### config.mk
export PLATFORM = asap7
export DESIGN_NAME = serial_io_ctrl
export DESIGN_NICKNAME = d
export VERILOG_FILES = /design/src/rtl/serial_io_ctrl_pkg.sv /design/src/rtl/serial_io_ctrl_shift_reg.sv /design/src/rtl/serial_io_ctrl.sv
export SDC_FILE = /design/constraint.sdc
export NUM_CORES = 1
export LEC_CHECK = 0
export ABC_AREA = 1
export BUFFER_PORTS_ARGS = -buffer_cell BUFx2_ASAP7_75t_R
export CORE_AREA = 0.5 0.5 18 18.2
export CORNER = BC
export DETAILED_ROUTE_END_ITERATION = 8
export DIE_AREA = 0 0 18.5 18.7
export PLACE_DENSITY = 0.82
export SETUP_SLACK_MARGIN = 2.0
export SYNTH_ARGS = -nofsm -noshare
export SYNTH_HDL_FRONTEND = slang
export SYNTH_HIERARCHICAL = 1
export SYNTH_MINIMUM_KEEP_SIZE = 0
export SYNTH_SLANG_ARGS = --single-unit
### constraint.sdc
# times in ps, capacitances in fF
create_clock -name clk1 -period 270 [get_ports clk1]
set_clock_uncertainty 20 [all_clocks]
set_input_delay 13.5 -clock clk1 [delete_from_list [all_inputs] [get_ports clk1]]
set_output_delay 13.5 -clock clk1 [all_outputs]
set_load 1 [all_outputs]
### src/rtl/serial_io_ctrl_pkg.sv
// Shared encodings for the serial pin front end: host mode select, controller
// states and the RegFile geometry.
package serial_io_ctrl_pkg;

   localparam int DATA_W = 64;
   localparam int ADDR_W = 10;
   localparam int CNT_W  = 7;

   typedef enum logic [1:0] {
      MODE_IDLE = 2'b00,
      MODE_DIN  = 2'b01,
      MODE_ADDR = 2'b10,
      MODE_DOUT = 2'b11
   } mode_e;

   typedef enum logic [1:0] {
      ST_IDLE    = 2'b00,
      ST_WRITE   = 2'b01,
      ST_RD_WAIT = 2'b10,
      ST_OUT     = 2'b11
   } state_e;

   function automatic mode_e decode_mode(input logic lad1, input logic lad2);
      return mode_e'({lad1, lad2});
   endfunction

   // Where a fresh host request leads; a busy core turns it into a refusal.
   function automatic state_e decode_req(input logic busy, input logic wr);
      state_e nxt;
      if (busy) begin
         nxt = ST_IDLE;
      end else if (wr) begin
         nxt = ST_WRITE;
      end else begin
         nxt = ST_RD_WAIT;
      end
      return nxt;
   endfunction

endpackage

### src/rtl/serial_io_ctrl_shift_reg.sv
// Right-shifting register with serial input at the MSB, parallel load and
// synchronous active-low clear; used for data in, address and data out.
module sio_shift_reg
   import serial_io_ctrl_pkg::*;
#(
   parameter int W = DATA_W
) (
   input  logic         clk,
   input  logic         rst,
   input  logic         shift_en,
   input  logic         load_en,
   input  logic         ser_in,
   input  logic [W-1:0] load_val,
   output logic [W-1:0] q
);

   // clear, then parallel load, then shift; otherwise hold
   always_ff @(posedge clk) begin
      if (!rst) begin
         q <= {W{1'b0}};
      end else if (load_en) begin
         q <= load_val;
      end else if (shift_en) begin
         q <= {ser_in, q[W-1:1]};
      end
   end

endmodule

### src/rtl/serial_io_ctrl.sv
// Pin-side front end: deserialises host words/addresses into RegFile writes
// and serialises RegFile read data back out on dout.
module serial_io_ctrl #(
   parameter int DATA_W = serial_io_ctrl_pkg::DATA_W,
   parameter int ADDR_W = serial_io_ctrl_pkg::ADDR_W,
   parameter int CNT_W  = serial_io_ctrl_pkg::CNT_W
) (
   input  logic              clk1,
   input  logic              rst,
   input  logic              LAD1,
   input  logic              LAD2,
   input  logic              din,
   input  logic              addr,
   input  logic              we,
   input  logic              addr_ready,
   input  logic              core_busy,
   output logic [ADDR_W-1:0] mem_addr,
   output logic [DATA_W-1:0] mem_wdata,
   output logic              mem_we,
   output logic              mem_re,
   input  logic [DATA_W-1:0] mem_rdata,
   input  logic              mem_rvalid,
   output logic              dout,
   output logic              err
);

   import serial_io_ctrl_pkg::*;

   mode_e             mode_s;
   state_e            state_r;
   state_e            state_nxt_s;
   logic              ar_q_r;
   logic              req_s;
   logic              decode_s;
   logic              start_wr_s;
   logic              start_rd_s;
   logic              err_set_s;
   logic              out_load_s;
   logic              out_shift_s;
   logic [CNT_W-1:0]  cnt_r;
   logic [CNT_W-1:0]  cnt_nxt_s;
   logic [DATA_W-1:0] din_sreg_r;
   logic [ADDR_W-1:0] addr_sreg_r;
   logic [DATA_W-1:0] out_sreg_r;

   assign mode_s = decode_mode(LAD1, LAD2);
   assign req_s  = addr_ready & ~ar_q_r;

   // A request is decoded from IDLE, or from OUT where it abandons the remaining bits.
   assign decode_s   = req_s & ((state_r == ST_IDLE) | (state_r == ST_OUT));
   assign start_wr_s = decode_s & ~core_busy & we;
   assign start_rd_s = decode_s & ~core_busy & ~we;
   assign err_set_s  = decode_s & core_busy;

   assign dout = out_sreg_r[0];

   sio_shift_reg #(.W(DATA_W)) u_din_sreg (
      .clk      (clk1),
      .rst      (rst),
      .shift_en (mode_s == MODE_DIN),
      .load_en  (1'b0),
      .ser_in   (din),
      .load_val ({DATA_W{1'b0}}),
      .q        (din_sreg_r)
   );

   sio_shift_reg #(.W(ADDR_W)) u_addr_sreg (
      .clk      (clk1),
      .rst      (rst),
      .shift_en (mode_s == MODE_ADDR),
      .load_en  (1'b0),
      .ser_in   (addr),
      .load_val ({ADDR_W{1'b0}}),
      .q        (addr_sreg_r)
   );

   sio_shift_reg #(.W(DATA_W)) u_out_sreg (
      .clk      (clk1),
      .rst      (rst),
      .shift_en (out_shift_s),
      .load_en  (out_load_s),
      .ser_in   (1'b0),
      .load_val (mem_rdata),
      .q        (out_sreg_r)
   );

   // next-state, read-data load and output shift control
   always_comb begin
      state_nxt_s = state_r;
      cnt_nxt_s   = cnt_r;
      out_load_s  = 1'b0;
      out_shift_s = 1'b0;
      case (state_r)
         ST_IDLE: begin
            if (req_s) begin
               state_nxt_s = decode_req(core_busy, we);
            end else begin
               state_nxt_s = ST_IDLE;
            end
         end
         ST_WRITE: begin
            state_nxt_s = ST_IDLE;
         end
         ST_RD_WAIT: begin
            if (mem_rvalid) begin
               out_load_s  = 1'b1;
               cnt_nxt_s   = CNT_W'(DATA_W);
               state_nxt_s = ST_OUT;
            end else begin
               state_nxt_s = ST_RD_WAIT;
            end
         end
         ST_OUT: begin
            if (req_s) begin
               state_nxt_s = decode_req(core_busy, we);
            end else if (cnt_r == {CNT_W{1'b0}}) begin
               state_nxt_s = ST_IDLE;
            end else if (mode_s == MODE_DOUT) begin
               out_shift_s = 1'b1;
               cnt_nxt_s   = cnt_r - CNT_W'(1);
            end else begin
               state_nxt_s = ST_OUT;
            end
         end
         default: begin
            state_nxt_s = ST_IDLE;
         end
      endcase
   end

   // controller state, request edge history and output bit counter
   always_ff @(posedge clk1) begin
      if (!rst) begin
         state_r <= ST_IDLE;
         ar_q_r  <= 1'b0;
         cnt_r   <= {CNT_W{1'b0}};
      end else begin
         state_r <= state_nxt_s;
         ar_q_r  <= addr_ready;
         cnt_r   <= cnt_nxt_s;
      end
   end

   // RegFile port (address/data frozen at the request edge) and sticky refusal flag
   always_ff @(posedge clk1) begin
      if (!rst) begin
         mem_addr  <= {ADDR_W{1'b0}};
         mem_wdata <= {DATA_W{1'b0}};
         mem_we    <= 1'b0;
         mem_re    <= 1'b0;
         err       <= 1'b0;
      end else begin
         mem_we <= start_wr_s;
         mem_re <= start_rd_s;
         err    <= err | err_set_s;
         if (start_wr_s | start_rd_s) begin
            mem_addr <= addr_sreg_r;
         end
         if (start_wr_s) begin
            mem_wdata <= din_sreg_r;
         end
      end
   end

endmodule

==> impl_metrics.xml <==
<?xml version="1.0" encoding="UTF-8"?>
<metrics>
  <group name="sta">
    <metric name="grt_setup_unrepaired" unit="">yes</metric>
    <metric name="hold_violation_count_in_the_final_report" unit="">0</metric>
    <metric name="setup_violators_final" unit="">0</metric>
    <metric name="tightestPinTransition" unit="ps">145.1</metric>
    <metric name="max_slew_margin" unit="%">54.65</metric>
    <metric name="fin_crit_sh" unit="%">99.31</metric>
    <metric name="timing_max_transition_violations_final" unit="">0</metric>
    <metric name="period_minus_slack" unit="ps">268.1</metric>
    <metric name="timing.fmax" unit="GHz">3.730</metric>
  </group>
  <group name="detailed_routing">
    <metric name="final_routed_drc_violation_total" unit="">0</metric>
    <metric name="dr_wl_m4" unit="um">260</metric>
    <metric name="final_antenna_net_count" unit="">0</metric>
    <metric name="postRouteWirelength" unit="um">3639</metric>
    <metric name="wl_per_cell" unit="um">1.656</metric>
    <metric name="detailroute.via_count" unit="">13463</metric>
    <metric name="route.layer.m2.wl" unit="um">1308</metric>
    <metric name="drt_pass1_iterations" unit="">4</metric>
    <metric name="drt_iter0_drc" unit="">222</metric>
    <metric name="via_per_inst" unit="">6.128</metric>
    <metric name="route.m3.wl" unit="um">1921</metric>
  </group>
  <group name="global_route">
    <metric name="track_usage" unit="%">13.02</metric>
    <metric name="busiest_layer" unit="">M3</metric>
    <metric name="grt_use_m4" unit="%">2.891</metric>
    <metric name="grt_start_max_net_pins" unit="">101</metric>
    <metric name="wire_length_of_the_first_global_routing_pass" unit="um">6050</metric>
    <metric name="grt.m3_usage" unit="%">28.66</metric>
    <metric name="vias_in_the_first_global_route" unit="">13446</metric>
    <metric name="global_route.usage.m2" unit="%">27.62</metric>
    <metric name="grt_overflow" unit="">0</metric>
  </group>
  <group name="power">
    <metric name="design_power_total" unit="uW">2889</metric>
    <metric name="power_per_cell_area" unit="nW/um^2">12780</metric>
    <metric name="power.static_leakage" unit="uW">0.1439</metric>
    <metric name="irDropWorstVdd" unit="mV">4.780</metric>
  </group>
  <group name="floorplanning">
    <metric name="io_pins" unit="">152</metric>
    <metric name="core_area" unit="sq um">306.1</metric>
    <metric name="die_area" unit="sq um">346.0</metric>
    <metric name="die_h" unit="um">18.70</metric>
    <metric name="std_cell_rows" unit="">65</metric>
    <metric name="floorplan.die.width" unit="um">18.50</metric>
    <metric name="floorplan.initialDensity" unit="%">59.23</metric>
  </group>
  <group name="clock_network">
    <metric name="clockBufferDepth" unit="">3</metric>
    <metric name="clkSlewWorstSetupHoldPaths" unit="ps">12</metric>
    <metric name="cts.repair_timing.setup_buffer_count" unit="">0</metric>
    <metric name="cts.sink_count" unit="">225</metric>
    <metric name="tritoncts_clock_tree" unit="">done</metric>
    <metric name="worst_skew_pair.late_latency" unit="ps">73</metric>
    <metric name="cts_made_buffers" unit="">27</metric>
    <metric name="clockRootBuffer" unit="">BUFx4_ASAP7_75t_R</metric>
    <metric name="h-tree-depth" unit="">1</metric>
  </group>
  <group name="synth">
    <metric name="synth_top_area_share" unit="%">36.19</metric>
    <metric name="mappedNetlistArea" unit="sq um">181.3</metric>
    <metric name="post_synth_most_frequent_cells" unit="">INVx1_ASAP7_75t_R, DFFHQNx1_ASAP7_75t_R, AOI21x1_ASAP7_75t_R</metric>
    <metric name="synth.ff_latch_count" unit="">225</metric>
    <metric name="postSynthAreaPerCell" unit="sq um">0.1219</metric>
    <metric name="netlist-cell-type-count" unit="">26</metric>
    <metric name="synth_seq_area_share" unit="%">36.19</metric>
    <metric name="netlist_top_cells_area" unit="">DFFHQNx1_ASAP7_75t_R, AOI21x1_ASAP7_75t_R, OAI21x1_ASAP7_75t_R, NAND2x1_ASAP7_75t_R, NOR2x1_ASAP7_75t_R</metric>
    <metric name="synthCells" unit="">1487</metric>
    <metric name="synth_area_leader_cell" unit="">DFFHQNx1_ASAP7_75t_R</metric>
    <metric name="synth_async_sr_flop_share" unit="%">0</metric>
    <metric name="yosys_warnings" unit="">35</metric>
    <metric name="synth.most_common_cell" unit="">INVx1_ASAP7_75t_R</metric>
    <metric name="ys_dominant_reg_cell" unit="">DFFHQNx1_ASAP7_75t_R</metric>
  </group>
  <group name="flow_run">
    <metric name="max-cap-violations" unit="">0</metric>
  </group>
  <group name="finish">
    <metric name="antenna_cells" unit="">0</metric>
    <metric name="area.growth.synth_to_final" unit="%">24.71</metric>
    <metric name="fill_cells" unit="">1401</metric>
    <metric name="layout.core_utilization" unit="%">73.87</metric>
    <metric name="final_net_count" unit="">2123</metric>
    <metric name="layout-drive-gt1-share" unit="%">41.22</metric>
  </group>
  <group name="worst_setup_path">
    <metric name="crit_arrival" unit="ps">304</metric>
    <metric name="critical_path.startpoint_type" unit="">register</metric>
    <metric name="critPathRequiredTime" unit="ps">306</metric>
    <metric name="path_max_fanout" unit="">17</metric>
    <metric name="worstSetupEndpointType" unit="">register</metric>
    <metric name="worstSetupPathType" unit="">reg2reg</metric>
  </group>
  <group name="worst_hold_path">
    <metric name="hp-class" unit="">in2reg</metric>
  </group>
  <group name="place">
    <metric name="dp.final_hpwl" unit="um">1920</metric>
    <metric name="buffer_ports.inserted" unit="">151</metric>
    <metric name="gp_congestion" unit="">0.5371</metric>
  </group>
  <group name="run_status">
    <metric name="status" unit="">complete, no violations</metric>
  </group>
</metrics>
what timing repair did:
item / in CTS / in global routing
hold endpoints to repair: 150 / 0
hold buffers: 367 / 0
gates resized for setup: 0 / 10
endpoints found under the setup margin: 0 / 58
metrics by stage:
| step | setup slack (ps) | TNS (ps) | hold slack (ps) | instance area, sq um | instances |
|---|---|---|---|---|---|
| finish | 1.869 | 0 | 2.230 | 226.1 | 2197 |
| detailed placement | 12.14 | 0 | 10.54 | 191.9 | 1783 |
| floorplan | 43.27 | 0 | -3.550 | 184.8 | 1567 |
| global route | -7.323 | -75.39 | 0.8978 | 226.1 | 2197 |
| CTS | 5.335 | 0 | 0.6924 | 225.6 | 2197 |
| global placement | 15.42 | 0 | 10.15 | 191.9 | 1783 |
worst max-delay path, cell delays in order (launching register included):
cell	delay (ps)
DFFHQNx2_ASAP7_75t_R	50
NAND2x2_ASAP7_75t_R	20
INVx2_ASAP7_75t_R	10
NAND2x2_ASAP7_75t_R	13
OAI21x1_ASAP7_75t_R	13
NOR2x1_ASAP7_75t_R	18
NOR2x2_ASAP7_75t_R	15
INVx5_ASAP7_75t_R	20
BUFx6f_ASAP7_75t_R	25
OAI21x1_ASAP7_75t_R	11
BUFx2_ASAP7_75t_R	16
AOI21x1_ASAP7_75t_R	9
layer usage:
| layer | up-vias | part of all wire, % |
|---|---|---|
| M4 | 163 | 7.1 |
| M6 | 2 | 0 |
| M2 | 7035 | 36 |
| M5 | 2 | 4.0 |
| M1 | 5643 | - |
| M3 | 618 | 53 |
| M7 | - | 0.082 |
registers in the layout, summed over array words and instances, names as in the netlist:
signal	cells
mem_wdata	64
u_din_sreg/q	64
u_out_sreg/q	64
mem_addr	10
u_addr_sreg/q	10
cnt_r	7
state_r	2
ar_q_r	1
err	1
mem_re	1
mem_we	1
layout make-up:
type                            count  area [sq um]  share of cell area, %
Inverter                          243         10.88                  4.810
Clock buffer                       46         6.634                  2.934
Multi-Input combinational cell    922         93.37                  41.29
Timing Repair Buffer              549         41.96                  18.56
Clock inverter                      1        0.3208                 0.1419
Sequential cell                   225         65.62                  29.02
Tap cell                          130         3.791                  1.676
Tie cell                           81         3.543                  1.567
final timing paths:
check	from	to	slack [ps]	cells after the start
max reg2reg	cnt_r[0]	u_out_sreg/q[26]	2	11
max	cnt_r[0]	u_out_sreg/q[26]	2	11
min reg2reg	mem_wdata[28]	mem_wdata[28]	28	2
min	we	mem_wdata[44]	2	5
kinds of logic (layout without fill, tap and decap cells):
logic type / count (synthesis) / count (layout) / synth area share, %
buffers and inverters: 339 / 839 / 12.39
XOR/XNOR: 1 / 1 / 0.09649
AND/OR/NAND/NOR: 472 / 472 / 23.17
other: 1 / 81 / 0.02412
flip-flops: 225 / 225 / 36.19
AO/OA/AOI/OAI: 449 / 449 / 28.14
layout by cell type, fill, tap and decap left out, drive strengths merged:
cell,synthesis,final
CKINVDC,0,1
DFFHQN,225,225
INV,243,243
NAND2,167,167
AND3,15,15
AND2,142,142
AO21,1,1
NAND3,1,1
NOR2,147,147
OA21,91,91
AOI21,215,215
BUF,96,595
OAI21,142,142
TIELO,1,81
XNOR2,1,1
report_power, final:
| part | internal (uW) | switching, uW | total [uW] |
|---|---|---|---|
| combinational | 213 | 252 | 466 |
| clock | 605 | 466 | 1070 |
| sequential | 1320 | 32.8 | 1350 |
Note: power is estimated with default switching activity, not from simulation.
